[src/rtl/rpn_pkg.sv]
// rpn_pkg: items shared between the RPN evaluator and the token interpreter.
//   - operator codes (4 bit) and error codes (3 bit)
//   - evaluator FSM state type
//   - first_err(): keeps the first error of a line and ignores later ones
package rpn_pkg;

  localparam logic [3:0] OP_ADD = 4'd0;
  localparam logic [3:0] OP_SUB = 4'd1;
  localparam logic [3:0] OP_MUL = 4'd2;
  localparam logic [3:0] OP_DIV = 4'd3;
  localparam logic [3:0] OP_EOL = 4'd15;

  localparam logic [2:0] ERR_NONE        = 3'd0;
  localparam logic [2:0] ERR_OVERFLOW    = 3'd1;
  localparam logic [2:0] ERR_UNDERFLOW   = 3'd2;
  localparam logic [2:0] ERR_DIVZERO     = 3'd3;
  localparam logic [2:0] ERR_OVERRUN     = 3'd4;
  localparam logic [2:0] ERR_SYNTAX      = 3'd5;
  localparam logic [2:0] ERR_UNSUPPORTED = 3'd6;

  typedef enum logic [2:0] {IDLE, EXEC, DIV, EMIT, DRAIN} state_e;

  function automatic logic [2:0] first_err(input logic [2:0] cur, input logic [2:0] nw);
    return (cur == ERR_NONE) ? nw : cur;
  endfunction

endpackage

[src/rtl/rpn_divider.sv]
// rpn_divider: restoring unsigned divider, one quotient bit per cycle.
// Only compiled when RPN_DIV_EN is defined.
//   clk, rst_n   : clock, async active-low reset
//   start_i      : load operands and begin (one cycle)
//   dividend_i   : WIDTH-bit dividend
//   divisor_i    : WIDTH-bit divisor (zero is screened by the caller)
//   done_o       : high for the one cycle quotient_o is final
//   quotient_o   : WIDTH-bit quotient
// Timing: start sampled on edge 0, WIDTH iterations on edges 1..WIDTH,
// done_o high during the following cycle.
`ifdef RPN_DIV_EN
import rpn_pkg::*;

module rpn_divider #(
  parameter int WIDTH = 16
) (
  input  logic             clk,
  input  logic             rst_n,
  input  logic             start_i,
  input  logic [WIDTH-1:0] dividend_i,
  input  logic [WIDTH-1:0] divisor_i,
  output logic             done_o,
  output logic [WIDTH-1:0] quotient_o
);

  localparam int CW = $clog2(WIDTH + 1);

  logic [WIDTH-1:0] rem_q, quo_q, dvs_q;
  logic [CW-1:0]    cnt_q;
  logic             run_q;
  logic [WIDTH:0]   shifted, diff;

  // Partial remainder shifted left with the next dividend bit; a set MSB in
  // the trial difference means the divisor did not fit (restore).
  assign shifted = {rem_q, quo_q[WIDTH-1]};
  assign diff    = shifted - {1'b0, dvs_q};

  always_ff @(posedge clk or negedge rst_n) begin
    if (!rst_n) begin
      rem_q <= '0;
      quo_q <= '0;
      dvs_q <= '0;
      cnt_q <= '0;
      run_q <= 1'b0;
    end else if (start_i) begin
      rem_q <= '0;
      quo_q <= dividend_i;
      dvs_q <= divisor_i;
      cnt_q <= CW'(WIDTH);
      run_q <= 1'b1;
    end else if (run_q) begin
      if (cnt_q != '0) begin
        if (!diff[WIDTH]) begin
          rem_q <= diff[WIDTH-1:0];
          quo_q <= {quo_q[WIDTH-2:0], 1'b1};
        end else begin
          rem_q <= shifted[WIDTH-1:0];
          quo_q <= {quo_q[WIDTH-2:0], 1'b0};
        end
        cnt_q <= cnt_q - CW'(1);
      end else begin
        run_q <= 1'b0;
      end
    end
  end

  assign done_o     = run_q && (cnt_q == '0);
  assign quotient_o = quo_q;

endmodule
`endif

[src/rtl/rpn_stack_evaluator.sv]
// rpn_stack_evaluator: evaluates a stream of RPN tokens on a register stack.
// Optional feature macro: RPN_DIV_EN (enables OP_DIV through rpn_divider;
// without it OP_DIV reports ERR_UNSUPPORTED).
//   clk, rst_n        : clock, async active-low reset
//   num_ready, num    : operand token strobe / value
//   op_ready, op      : operator token strobe / code (rpn_pkg)
//   result_valid      : one-cycle pulse while in EMIT
//   result, err_code  : outcome of the last completed line, held until next EMIT
//   busy              : FSM not in IDLE
//   depth             : stack occupancy
import rpn_pkg::*;

module rpn_stack_evaluator #(
  parameter int DEPTH = 8,
  parameter int WIDTH = 16
) (
  input  logic                   clk,
  input  logic                   rst_n,
  input  logic                   num_ready,
  input  logic [WIDTH-1:0]       num,
  input  logic                   op_ready,
  input  logic [3:0]             op,
  output logic                   result_valid,
  output logic [WIDTH-1:0]       result,
  output logic [2:0]             err_code,
  output logic                   busy,
  output logic [$clog2(DEPTH):0] depth
);

  localparam int         PW   = $clog2(DEPTH);
  localparam logic [PW:0] ONE  = (PW+1)'(1);
  localparam logic [PW:0] TWO  = (PW+1)'(2);
  localparam logic [PW:0] FULL = (PW+1)'(DEPTH);

  state_e           state_q, state_d;
  logic [PW:0]      depth_q, depth_d;
  logic [2:0]       err_q, err_d;      // first error of the current line
  logic [WIDTH-1:0] res_q, res_d;
  logic [2:0]       ec_q, ec_d;
  logic [WIDTH-1:0] a_q, a_d, b_q, b_d;
  logic [3:0]       opc_q, opc_d;

  logic [WIDTH-1:0] stk_q [DEPTH];
  logic             push_en;
  logic [PW-1:0]    push_idx;
  logic [WIDTH-1:0] push_val;
  logic [WIDTH-1:0] top_val, sec_val, alu;
  logic             tok;

  assign top_val = stk_q[PW'(depth_q - ONE)];
  assign sec_val = stk_q[PW'(depth_q - TWO)];
  assign tok     = num_ready | op_ready;

  always_comb begin
    alu = a_q + b_q;
    case (opc_q)
      OP_SUB:  alu = a_q - b_q;
      OP_MUL:  alu = a_q * b_q;
      default: alu = a_q + b_q;
    endcase
  end

`ifdef RPN_DIV_EN
  logic             div_start;
  logic             div_done;
  logic [WIDTH-1:0] div_quo;

  rpn_divider #(.WIDTH(WIDTH)) u_div (
    .clk        (clk),
    .rst_n      (rst_n),
    .start_i    (div_start),
    .dividend_i (sec_val),
    .divisor_i  (top_val),
    .done_o     (div_done),
    .quotient_o (div_quo)
  );
`endif

  always_comb begin
    state_d  = state_q;
    depth_d  = depth_q;
    err_d    = err_q;
    res_d    = res_q;
    ec_d     = ec_q;
    a_d      = a_q;
    b_d      = b_q;
    opc_d    = opc_q;
    push_en  = 1'b0;
    push_idx = depth_q[PW-1:0];
    push_val = num;
`ifdef RPN_DIV_EN
    div_start = 1'b0;
`endif
    case (state_q)
      IDLE: begin
        if (num_ready) begin
          if (depth_q == FULL) begin
            err_d   = first_err(err_d, ERR_OVERFLOW);
            state_d = DRAIN;
          end else begin
            push_en = 1'b1;
            depth_d = depth_q + ONE;
          end
          // The number wins a same-cycle collision; the operator is lost.
          if (op_ready) begin
            err_d   = first_err(err_d, ERR_OVERRUN);
            state_d = DRAIN;
          end
        end else if (op_ready) begin
          case (op)
            OP_EOL: begin
              state_d = EMIT;
              if (depth_q == ONE) begin
                res_d = top_val;
                ec_d  = ERR_NONE;
              end else begin
                res_d = '0;
                ec_d  = ERR_SYNTAX;
              end
            end
            OP_ADD, OP_SUB, OP_MUL: begin
              if (depth_q < TWO) begin
                err_d   = first_err(err_d, ERR_UNDERFLOW);
                state_d = DRAIN;
              end else begin
                a_d     = sec_val;
                b_d     = top_val;
                opc_d   = op;
                depth_d = depth_q - TWO;
                state_d = EXEC;
              end
            end
`ifdef RPN_DIV_EN
            OP_DIV: begin
              if (depth_q < TWO) begin
                err_d   = first_err(err_d, ERR_UNDERFLOW);
                state_d = DRAIN;
              end else begin
                a_d       = sec_val;
                b_d       = top_val;
                opc_d     = op;
                depth_d   = depth_q - TWO;
                div_start = 1'b1;
                state_d   = DIV;
              end
            end
`else
            OP_DIV: begin
              err_d   = first_err(err_d, ERR_UNSUPPORTED);
              state_d = DRAIN;
            end
`endif
            default: begin
              err_d   = first_err(err_d, ERR_SYNTAX);
              state_d = DRAIN;
            end
          endcase
        end
      end

      EXEC: begin
        if (tok) err_d = first_err(err_d, ERR_OVERRUN);
        push_en  = 1'b1;
        push_val = alu;
        depth_d  = depth_q + ONE;
        // A token dropped during the operation diverts to DRAIN once done.
        state_d  = (err_d == ERR_NONE) ? IDLE : DRAIN;
      end

      DIV: begin
`ifdef RPN_DIV_EN
        if (tok) err_d = first_err(err_d, ERR_OVERRUN);
        if (b_q == '0) begin
          err_d   = first_err(err_d, ERR_DIVZERO);
          state_d = DRAIN;
        end else if (div_done) begin
          push_en  = 1'b1;
          push_val = div_quo;
          depth_d  = depth_q + ONE;
          state_d  = (err_d == ERR_NONE) ? IDLE : DRAIN;
        end
`else
        state_d = IDLE;
`endif
      end

      EMIT: begin
        depth_d = '0;
        err_d   = ERR_NONE;
        if (tok) begin
          err_d   = ERR_OVERRUN;
          state_d = DRAIN;
        end else begin
          state_d = IDLE;
        end
      end

      DRAIN: begin
        if (op_ready && op == OP_EOL) begin
          res_d   = '0;
          ec_d    = err_q;
          state_d = EMIT;
        end
      end

      default: state_d = IDLE;
    endcase
  end

  always_ff @(posedge clk or negedge rst_n) begin
    if (!rst_n) begin
      state_q <= IDLE;
      depth_q <= '0;
      err_q   <= ERR_NONE;
      res_q   <= '0;
      ec_q    <= ERR_NONE;
      a_q     <= '0;
      b_q     <= '0;
      opc_q   <= OP_ADD;
    end else begin
      state_q <= state_d;
      depth_q <= depth_d;
      err_q   <= err_d;
      res_q   <= res_d;
      ec_q    <= ec_d;
      a_q     <= a_d;
      b_q     <= b_d;
      opc_q   <= opc_d;
    end
  end

  // Stack contents need no reset: depth_q gates every read.
  always_ff @(posedge clk) begin
    if (push_en) stk_q[push_idx] <= push_val;
  end

  assign result_valid = (state_q == EMIT);
  assign busy         = (state_q != IDLE);
  assign result       = res_q;
  assign err_code     = ec_q;
  assign depth        = depth_q;

endmodule

[config.mk]
export PLATFORM = ihp-sg13g2
export DESIGN_NAME = rpn_stack_evaluator
export DESIGN_NICKNAME = d
export VERILOG_FILES = /design/src/rtl/rpn_pkg.sv /design/src/rtl/rpn_divider.sv /design/src/rtl/rpn_stack_evaluator.sv
export SDC_FILE = /design/constraint.sdc
export NUM_CORES = 1
export LEC_CHECK = 0
export BUFFER_PORTS_ARGS = -buffer_cell sg13g2_buf_2
export CAP_MARGIN = 5
export CELL_PAD_IN_SITES_DETAIL_PLACEMENT = 1
export CELL_PAD_IN_SITES_GLOBAL_PLACEMENT = 2
export CORE_AREA = 18 18 285 288
export CTS_CLUSTER_DIAMETER = 100
export CTS_CLUSTER_SIZE = 5
export DETAILED_ROUTE_END_ITERATION = 10
export DIE_AREA = 0 0 303 306
export HOLD_SLACK_MARGIN = 0.1
export PLACE_DENSITY_LB_ADDON = 0.1
export SLEW_MARGIN = 25
export SYNTH_ARGS = -nofsm -noshare
export SYNTH_HDL_FRONTEND = slang
export SYNTH_SLANG_ARGS = --single-unit
[constraint.sdc]
create_clock -name clk -period 4.4 [get_ports clk]
set_input_delay 0 -clock clk [delete_from_list [all_inputs] [get_ports clk]]
set_output_delay 0 -clock clk [all_outputs]
set_load 0.01 [all_outputs]
==> results.py, run 1 <==
metrics = {
    "layout": {
        "fin_area_um2": 33500,
        "drive_gt1_share_pct": 4.89,
        "instances_no_fill": 2455,
        "syn_to_final_growth_pct": 5.89,
        "antennaDiodeCount": 0,
        "num-fill-cells": 5138,
        "utilization_pct": 46.9,
        "fin_nets": 2480,
    },
    "outcome": {
        "violations": "max-fanout violations",
        "status": "finished with violations",
    },
    "worst_setup_path": {
        "cp-start-kind": "flop",
        "cp.required_ps": 4650,
        "crit_chain": "buf_1 > buf_1 > nand2_1 > xnor2_1 > xnor2_1 > xnor2_1 > xor2_1 > xnor2_1 > a221oi_1 > o21ai_1 > and2_1 > a221oi_1 > nand4_1 > xnor2_1 > or3_1 > o21ai_1 > nand3_1 > a22oi_1 > buf_4 > mux2_1",
        "cp-end-kind": "flop",
        "cpPeakStageDelay_ps": 340,
        "cp_data_arrival_time_ps": 4160,
        "path_class": "flop to flop",
        "crit_top_cell": "xnor2_1",
        "crit_slowest_cell": "xor2_1",
        "crit_fanout": 8,
    },
    "logic_synthesis": {
        "avgSynthCellArea_um2": 13.8,
        "synthXorXnorAreaFrac_pct": 11.8,
        "yosysMostFrequentCell": "nand2_1",
        "synth_common_cells": "nand2_1 (359), o21ai_1 (275), dfrbpq_1 (193), xnor2_1 (193), buf_1 (191)",
        "synth_comb_area_leader": "simple AND/OR/NAND/NOR gates",
        "synthMuxAreaShare_pct": 9.13,
        "synth_compound_area_share_pct": 17.5,
        "synthSimpleGateAreaFrac_pct": 22.7,
        "synth-seq-area-share_pct": 29.9,
        "syn_area_um2": 31700,
        "ys_types": 38,
        "yosys.area.top_type_share_pct": 29.9,
        "synth_flop_cell": "dfrbpq_1",
        "ys_ff_latch": 193,
        "syn_inst": 2296,
        "yosys_warnings": 1,
        "synth_area_leaders": "dfrbpq_1 (30%), xnor2_1 (8.9%), nand2_1 (8.2%), o21ai_1 (7.9%), mux4_1 (5.1%)",
        "yosysTopAreaCell": "dfrbpq_1",
    },
    "place": {
        "place_inst": 2389,
        "placed_cell_area_um2": 31800,
        "dp_slack_ps": 320,
        "io_buffers": 48,
        "dp_hpwl_um": 63400,
        "gp_congestion": 0.471,
    },
    "floorplan": {
        "die_h_um": 306,
        "nWellTaps": 0,
        "core_area_um2": 71500,
        "rows": 71,
        "die_w_um": 303,
        "pin_count": 49,
        "fp.dieArea_um2": 92700,
        "start_util_pct": 44.3,
    },
    "drt": {
        "dr_total_vias": 16163,
        "wl_per_cell_um": 31.6,
        "viasPerCell": 6.58,
        "drt_pre_antenna_iters": 5,
        "detail-route-antenna-nets": 0,
        "route.detailed.drc": 0,
        "wl_um": 77600,
        "dr.first_iter.drc_count": 896,
    },
    "cts": {
        "clockBufferDepth": 3,
        "cts-root-buf": "buf_8",
        "clk_pin_slew_ps": 30,
        "cts.repair.resized": 0,
        "cts.sinks": 193,
        "cts_inserted_buffers": 49,
        "cts_tree": "built",
        "cts-htree-levels": 5,
        "clk_latency_ps": 380,
    },
    "sta": {
        "setup_tns_ps": 0,
        "tightest_slew_ps": 737,
        "final.min_clock_period_ps": 3900,
        "fmax_mhz": 256,
        "fin_crit_sh_pct": 88.7,
        "setup_viol": 0,
        "final.setup.worst_slack_ps": 499,
        "finalMaxSlewViolations": 0,
        "slew_headroom_pct": 70.6,
        "hold_viol_final": 0,
        "skew_ps": 10.1,
        "worst_hold_slack_ps": 86.8,
        "drv_fanout": 1,
    },
    "power": {
        "p_seq_share_pct": 37.2,
        "combPwrFrac_pct": 45.3,
        "clockPowerShare_pct": 17.5,
        "ir_drop_mv": 23.0,
        "power_mw": 9.40,
        "p_switching_mw": 3.36,
        "powerDensity_nw_per_um2": 281,
        "intPower_mw": 6.04,
        "leakagePower_nw": 2300,
        "swShare_pct": 35.7,
    },
    "run": {
        "cap_violations": 0,
    },
    "grt": {
        "antenna_found_initial": 1,
        "overflow": 0,
        "grt_pass1_vias": 16790,
        "grtUsageTotal_pct": 10.9,
        "grt_max_degree": 17,
        "grt_first_pass_wirelength_um": 119000,
    },
    "hold_path": {
        "worst_hold_path_type": "input port to flop",
    },
}
[final timing paths]
check	from	end	slack (ps)	cells after the start
setup / recovery	b_q[3]	stk_q[7][15]	500	20
hold / removal	num[6]	stk_q[3][6]	90	3
setup reg to reg	b_q[3]	stk_q[7][15]	500	20
hold reg to reg	err_code[2]	err_code[2]	280	2
max in group asynchronous	rst_n	depth[1]	3310	5
min in group asynchronous	rst_n	b_q[0]	270	2
[kinds of logic (layout without fill, tap and decap cells)]
group	Yosys count	after routing
buf+inv	308	340
compound gates	564	564
mux	113	113
other cells	1	128
xor+xnor	258	258
flops	193	193
simple gates	859	859
[power groups by stage]
stage / clock network (mW) / logic [mW] / registers (mW)
after floorplan: 0 / 3.41 / 3.33
after global placement: 0 / 4.14 / 3.50
after detailed placement: 0 / 4.23 / 3.52
after CTS: 1.66 / 4.26 / 3.50
after global routing: 1.74 / 4.70 / 3.56
final: 1.65 / 4.26 / 3.50
[registers in the layout, summed over array words and instances, names as in the netlist]
signal    cells
stk_q       128
a_q          16
b_q          16
result       16
depth         4
opc_q         4
err_code      3
err_q         3
state_q       3
[critical path: cells and delay by family, from the launching register on]
kind / cells / cell delay (ps)
buffers and inverters: 3 / 620
AOI/OAI and AO/OA: 5 / 690
and+or+nand+nor: 5 / 820
DFF: 1 / 270
xor gates and xnor gates: 6 / 1240
muxes: 1 / 100
[placed cells by master, fill, tap and decap left out, types with 16 or more instances in the layout]
cell and instances:
buf_2 52, xnor2_1 193, a221oi_1 31, nand2_1 359, mux4_1 42, buf_1 180, nand2b_1 31, nand3_1 51
inv_1 44, and2_1 74, buf_8 33, xor2_1 65, a21o_1 33, a22oi_1 72, a21oi_1 150, mux2_1 71
nor3_1 38, dfrbpq_1 193, o21ai_1 275, nor2b_1 29, nand4_1 31, buf_16 16, tiehi 128, or2_1 34
nor2_1 145
[layer usage]
layer | routed length [µm] | GRT usage, % | share of wire (%)
Metal2 | 42600 | 28.2 | 55
Metal5 | 36 | 0 | 0.046
Metal3 | 32700 | 16.4 | 42
Metal4 | 2200 | 0.217 | 2.8
[layout make-up]
cell class	count	area, µm²	area share [%]
repair buffers	247	2020	6.03
multi-input cells	1794	19400	57.8
inverters	43	234	0.698
clock buffers	49	1500	4.49
flip-flops and latches	193	9450	28.2
tie cells	128	929	2.77
clock inverters	1	5.44	0.0162
[repair_timing]
item	in CTS	in global routing
hold buffers	13	1
setup buffers	0	2
hold endpoints to repair	46	5
endpoints found under the setup margin	0	21
No activity file was read; power rests on OpenSTA's default activity.
==> inputs of run 2 (changes only) <==
--- a/config.mk
+++ b/config.mk
@@ -9,11 +9,11 @@
 export CAP_MARGIN = 5
 export CELL_PAD_IN_SITES_DETAIL_PLACEMENT = 1
 export CELL_PAD_IN_SITES_GLOBAL_PLACEMENT = 2
-export CORE_AREA = 18 18 285 288
+export CORE_AREA = 18 18 294 297
 export CTS_CLUSTER_DIAMETER = 100
 export CTS_CLUSTER_SIZE = 5
 export DETAILED_ROUTE_END_ITERATION = 10
-export DIE_AREA = 0 0 303 306
+export DIE_AREA = 0 0 312 315
 export HOLD_SLACK_MARGIN = 0.1
 export PLACE_DENSITY_LB_ADDON = 0.1
 export SLEW_MARGIN = 25
==> constraint.sdc (replaced) <==
create_clock -name clk -period 3.8 [get_ports clk]
set_input_delay 0 -clock clk [delete_from_list [all_inputs] [get_ports clk]]
set_output_delay 0 -clock clk [all_outputs]
set_load 0.01 [all_outputs]
==> run 2 against run 1 <==
Largest power group unchanged; non-clock buffer count is 99 higher; critical endpoint is now stk_q[0][13]; first-iteration DRC count rose by 10%; cell count increased by 4.0%; the run still ends with max-fanout violations unresolved.
==> results.py, run 2 (synthesis results as in run 1) <==
metrics = {
    "floorplan": {
        "die_w_um": 312,
        "start_util_pct": 41.6,
        "rows": 73,
        "die_h_um": 315,
        "fp.dieArea_um2": 98300,
        "core_area_um2": 76000,
        "pin_count": 49,
        "nWellTaps": 0,
    },
    "drt": {
        "route.detailed.drc": 0,
        "dr_wl_metal4_um": 2380,
        "wl_per_cell_um": 31.8,
        "dr.first_iter.drc_count": 988,
        "drt-metal2-wl_um": 44400,
        "dr_wl_metal3_um": 34300,
        "drt_pre_antenna_iters": 4,
        "wl_um": 81200,
        "viasPerCell": 6.53,
        "dr_total_vias": 16678,
        "detail-route-antenna-nets": 0,
    },
    "place": {
        "io_buffers": 48,
        "gp_congestion": 0.473,
        "dp_hpwl_um": 65000,
        "place_inst": 2423,
    },
    "grt": {
        "antenna_found_initial": 0,
        "grt_pass1_vias": 16652,
        "grt_first_pass_wirelength_um": 120000,
        "grt_max_degree": 17,
        "overflow": 0,
        "grtUsageTotal_pct": 10.5,
    },
    "sta": {
        "worst_hold_slack_ps": 91.5,
        "finalMaxSlewViolations": 0,
        "drv_fanout": 1,
        "setup_viol": 0,
        "fmax_mhz": 284,
        "hold_viol_final": 0,
        "skew_ps": 10.8,
        "fin_crit_sh_pct": 92.7,
        "final.min_clock_period_ps": 3520,
        "slew_headroom_pct": 70.2,
        "tightest_slew_ps": 747,
    },
    "layout": {
        "instances_no_fill": 2554,
        "antennaDiodeCount": 0,
        "fin_nets": 2579,
        "final_cell_mix": "nand2_1 (358), o21ai_1 (275), buf_1 (234)",
        "drive_gt1_share_pct": 6.81,
        "largest_reg_flops": 128,
        "largest_register": "stk_q",
        "final_common_cell": "nand2_1",
        "syn_to_final_growth_pct": 8.78,
    },
    "worst_setup_path": {
        "cp-end-kind": "flop",
        "cp-start-kind": "flop",
        "path_class": "flop to flop",
        "crit_fanout": 8,
        "cp.required_ps": 4060,
        "cp_data_arrival_time_ps": 3780,
    },
    "outcome": {
        "violations": "max-fanout violations",
        "status": "finished with violations",
    },
    "cts": {
        "cts.sinks": 193,
        "clk_pin_slew_ps": 30,
        "cts_inserted_buffers": 49,
        "cts-root-buf": "buf_8",
        "cts_tree": "built",
        "clockBufferDepth": 3,
        "clk_latency_ps": 390,
        "cts-htree-levels": 5,
    },
    "run": {
        "cap_violations": 0,
    },
    "hold_path": {
        "worst_hold_path_type": "input port to flop",
    },
    "power": {
        "ir_drop_mv": 22.2,
        "powerDensity_nw_per_um2": 322,
        "leakagePower_nw": 2520,
    },
}
[run 2: cell types whose count changed in the layout (fill, tap and decap cells not counted), moves of 2 or more]
| cell | before | now |
|---|---|---|
| dlygate4sd3_1 | 14 | 18 |
| and2_2 | 0 | 2 |
| buf_8 | 33 | 35 |
| dfrbpq_2 | 0 | 5 |
| and2_1 | 74 | 72 |
| buf_2 | 52 | 88 |
| buf_1 | 180 | 234 |
| buf_4 | 1 | 4 |
| dfrbpq_1 | 193 | 188 |
[run 2: critical path: stages (launching register included)]
cell,delay [ps]
dfrbpq_1,230
buf_2,160
buf_1,140
nand2_2,110
o21ai_1,210
xnor2_1,190
xor2_1,240
buf_1,130
nor2_1,70
a221oi_1,270
xor2_1,210
mux2_1,190
o21ai_1,160
nand3_1,120
buf_4,100
o21ai_1,130
buf_2,150
xnor2_1,110
a21oi_2,100
o21ai_1,120
buf_2,160
o21ai_1,80
[run 2: worst paths after layout]
kind / start / cells after the start / endpoint / slack [ps]
setup reg to reg: a_q[2] / 21 / stk_q[0][13] / 280
setup / recovery: a_q[2] / 21 / stk_q[0][13] / 280
min in group asynchronous: rst_n / 2 / result[2] / 240
max in group asynchronous: rst_n / 5 / err_q[0] / 2740
hold / removal: num[4] / 3 / stk_q[4][4] / 90
hold reg to reg: err_code[0] / 2 / err_code[0] / 280
[run 2: power by group]
part           switching (mW)  total [mW]  internal [mW]
sequential              0.417        4.07           3.65
combinational            2.96        5.13           2.16
clock                   0.650        1.90           1.25
total                    4.03        11.1           7.06
[run 2: per-stage QoR]
| stage | TNS, ps | util, % | power (mW) | setup WS, ps | area [µm²] |
|---|---|---|---|---|---|
| 2_1_floorplan | 0 | - | 7.81 | 903 | 32600 |
| 3_3_place_gp | 0 | 42.2 | 8.97 | 105 | 32100 |
| 3_5_place_dp | -1060 | 42.2 | 9.09 | -85.0 | 32100 |
| 4_1_cts | 0 | 44.6 | 11.0 | 5.14 | 33900 |
| 5_1_grt | -420 | 45.3 | 11.8 | -56.1 | 34400 |
| 6_report | 0 | 45.3 | 11.1 | 276 | 34400 |
[run 2: final cells by class]
type	instances	area, µm²
Fill cell	5484	41600
Multi-Input combinational cell	1794	19400
Sequential cell	193	9460
Timing Repair Buffer	346	2900
Clock buffer	49	1500
Tie cell	128	929
Inverter	43	234
Clock inverter	1	5.44
[run 2: repair_timing]
action	in CTS	in global routing
hold buffers	18	0
endpoints found under the setup margin	24	48
gates resized for setup	1	24
cloned	0	0
pin swaps	4	39
endpoints found under the hold margin	63	0
setup buffers	6	57
[run 2: routing by layer]
layer | up-vias | GRT usage [%] | part of all wire (%)
Metal5 | - | 0 | 0.090
Metal2 | 7967 | 27.0 | 55
Metal3 | 311 | 15.9 | 42
Metal4 | 6 | 0.258 | 2.9
Metal1 | 8394 | - | -
==> inputs of run 3 (changes only) <==
==> constraint.sdc (replaced) <==
create_clock -name clk -period 3.8 [get_ports clk]
set_input_delay 0.19 -clock clk [delete_from_list [all_inputs] [get_ports clk]]
set_output_delay 0.19 -clock clk [all_outputs]
set_load 0.01 [all_outputs]
==> run 3 against run 2 <==
The flow still finishes with violations (max-fanout violations); fmax up 0.28%; design area down 0.71%; hold slack better by 55 ps; global-route usage about the same; critical path type unchanged; largest power group unchanged.
==> results.py, run 3 (synthesis results as in run 1) <==
metrics = {
    "sta": {
        "hold_viol_final": 0,
        "setup_viol": 0,
        "fmax_mhz": 285,
        "tightest_slew_ps": 773,
        "fin_crit_sh_pct": 92.5,
        "drv_fanout": 1,
        "final.setup.worst_slack_ps": 286,
        "finalMaxSlewViolations": 0,
        "skew_ps": 10.7,
        "worst_hold_slack_ps": 147,
        "final.min_clock_period_ps": 3510,
        "slew_headroom_pct": 69.2,
        "setup_tns_ps": 0,
    },
    "power": {
        "p_seq_share_pct": 36.7,
        "powerDensity_nw_per_um2": 324,
        "intPower_mw": 7.05,
        "swShare_pct": 36.3,
        "clockPowerShare_pct": 17.2,
        "ir_drop_mv": 21.8,
        "combPwrFrac_pct": 46.1,
        "leakagePower_nw": 2530,
        "p_switching_mw": 4.03,
    },
    "grt": {
        "grt_first_pass_wirelength_um": 120000,
        "antenna_found_initial": 0,
        "grt_pass1_vias": 16599,
        "gr-usage-metal4_pct": 0.258,
        "overflow": 0,
        "metal2_usage_pct": 26.8,
        "grt_use_metal3_pct": 15.9,
        "grt_max_degree": 17,
        "grt.busiest_layer": "Metal2",
        "grtUsageTotal_pct": 10.4,
    },
    "drt": {
        "wl_per_cell_um": 31.8,
        "wl_um": 80700,
        "viasPerCell": 6.55,
        "dr_total_vias": 16628,
        "dr.first_iter.drc_count": 974,
        "drt_pre_antenna_iters": 5,
        "route.detailed.drc": 0,
        "detail-route-antenna-nets": 0,
    },
    "place": {
        "dp_slack_ps": -85.0,
        "place_inst": 2423,
        "gp_congestion": 0.473,
        "dp_hpwl_um": 65000,
        "io_buffers": 48,
    },
    "floorplan": {
        "die_h_um": 315,
        "nWellTaps": 0,
        "start_util_pct": 41.6,
        "fp.dieArea_um2": 98300,
        "die_w_um": 312,
        "rows": 73,
        "core_area_um2": 76000,
        "pin_count": 49,
    },
    "worst_setup_path": {
        "crit_chain": "buf_2 > buf_1 > nand2_2 > o21ai_1 > xnor2_1 > xor2_1 > buf_1 > nor2_1 > a221oi_1 > xor2_1 > mux2_1 > o21ai_1 > nand3_1 > buf_4 > o21ai_1 > buf_2 > xnor2_1 > a21oi_2 > o21ai_1 > buf_2 > o21ai_1",
        "regToRegStartpoint": "a_q[2]",
        "reg2reg_slack_ps": 290,
        "r2r_end": "stk_q[5][13]",
        "cp-startpoint": "a_q[2]",
        "cp-start-kind": "flop",
        "reg2reg_depth": 21,
        "endpoint": "stk_q[5][13]",
        "cp_data_arrival_time_ps": 3770,
        "cp.required_ps": 4060,
        "cpPeakStageDelay_ps": 260,
        "crit_top_cell": "o21ai_1",
        "cp-end-kind": "flop",
        "path_class": "flop to flop",
        "crit_slowest_cell": "a221oi_1",
        "crit_fanout": 8,
    },
    "outcome": {
        "status": "finished with violations",
        "violations": "max-fanout violations",
    },
    "layout": {
        "antennaDiodeCount": 0,
        "instances_no_fill": 2539,
        "final_common_cell": "nand2_1",
        "syn_to_final_growth_pct": 8.00,
        "drive_gt1_share_pct": 6.85,
        "num-fill-cells": 5496,
        "largest_register": "stk_q",
        "fin_nets": 2564,
        "utilization_pct": 45.0,
        "largest_reg_flops": 128,
        "final_cell_mix": "nand2_1 (358), o21ai_1 (275), buf_1 (234)",
    },
    "hold_path": {
        "min-delay-start": "op[2]",
        "worst_hold_path_type": "input port to flop",
    },
    "cts": {
        "clk_pin_slew_ps": 30,
        "cts.sinks": 193,
        "cts_inserted_buffers": 49,
        "cts-root-buf": "buf_8",
        "cts-htree-levels": 5,
        "cts_tree": "built",
        "clk_latency_ps": 390,
        "clockBufferDepth": 3,
    },
    "run": {
        "cap_violations": 0,
    },
}
[run 3: final cells by class]
type	count	area [µm²]	area share, %
Timing Repair Buffer	331	2650	7.75
Sequential cell	193	9460	27.7
Clock buffer	49	1500	4.40
Inverter	43	234	0.685
Tie cell	128	929	2.72
Multi-Input combinational cell	1794	19400	56.7
Clock inverter	1	5.44	0.0159
[run 3: timing repair]
action                     4_1_cts  5_1_grt
setup buffers                    6       57
setup endpoints to repair       24       48
hold endpoints to repair         8        0
hold buffers                     3        0
pin swaps                        4       39
gates resized for setup          1       24
[run 3: power groups by stage]
| stage | registers (mW) | logic [mW] | clock network [mW] |
|---|---|---|---|
| after global placement | 4.07 | 4.90 | 0 |
| after detailed placement | 4.09 | 5.00 | 0 |
| final | 4.06 | 5.12 | 1.91 |
| after global routing | 4.13 | 5.60 | 2.01 |
| after floorplan | 3.86 | 3.95 | 0 |
| after CTS | 4.06 | 5.05 | 1.92 |
[run 3: routing by layer]
metal	share of wire, %	routed length, µm	vias to the layer above
Metal1	-	-	8357
Metal2	55	44200	7953
Metal3	42	34300	312
Metal4	2.7	2190	6
Metal5	0.025	20	-
[run 3: critical path, delay by kind of cell, from the launching register on]
family                    cells  cell delay, ps
AOI/OAI and AO/OA             7            1060
xor gates and xnor gates      4             750
buffers and inverters         6             840
DFF                           1             230
muxes                         1             190
and+or+nand+nor               3             290
[run 3: how the worst min path moves through the flow]
| stage | end | slack [ps] | cells past startpoint |
|---|---|---|---|
| 2_1_floorplan | opc_q[3] | 270 | 1 |
| 3_3_place_gp | result[10] | 270 | 2 |
| 3_5_place_dp | result[4] | 280 | 2 |
| 4_1_cts | state_q[0] | 120 | 5 |
| 5_1_grt | err_q[1] | 140 | 4 |
| 6_report | err_q[1] | 150 | 4 |
[run 3: metrics by stage]
step                area, µm²  power, mW
finish                  34200       11.1
floorplan               32600       7.81
global route            34200       11.7
CTS                     33700       11.0
detailed placement      32100       9.09
global placement        32100       8.97
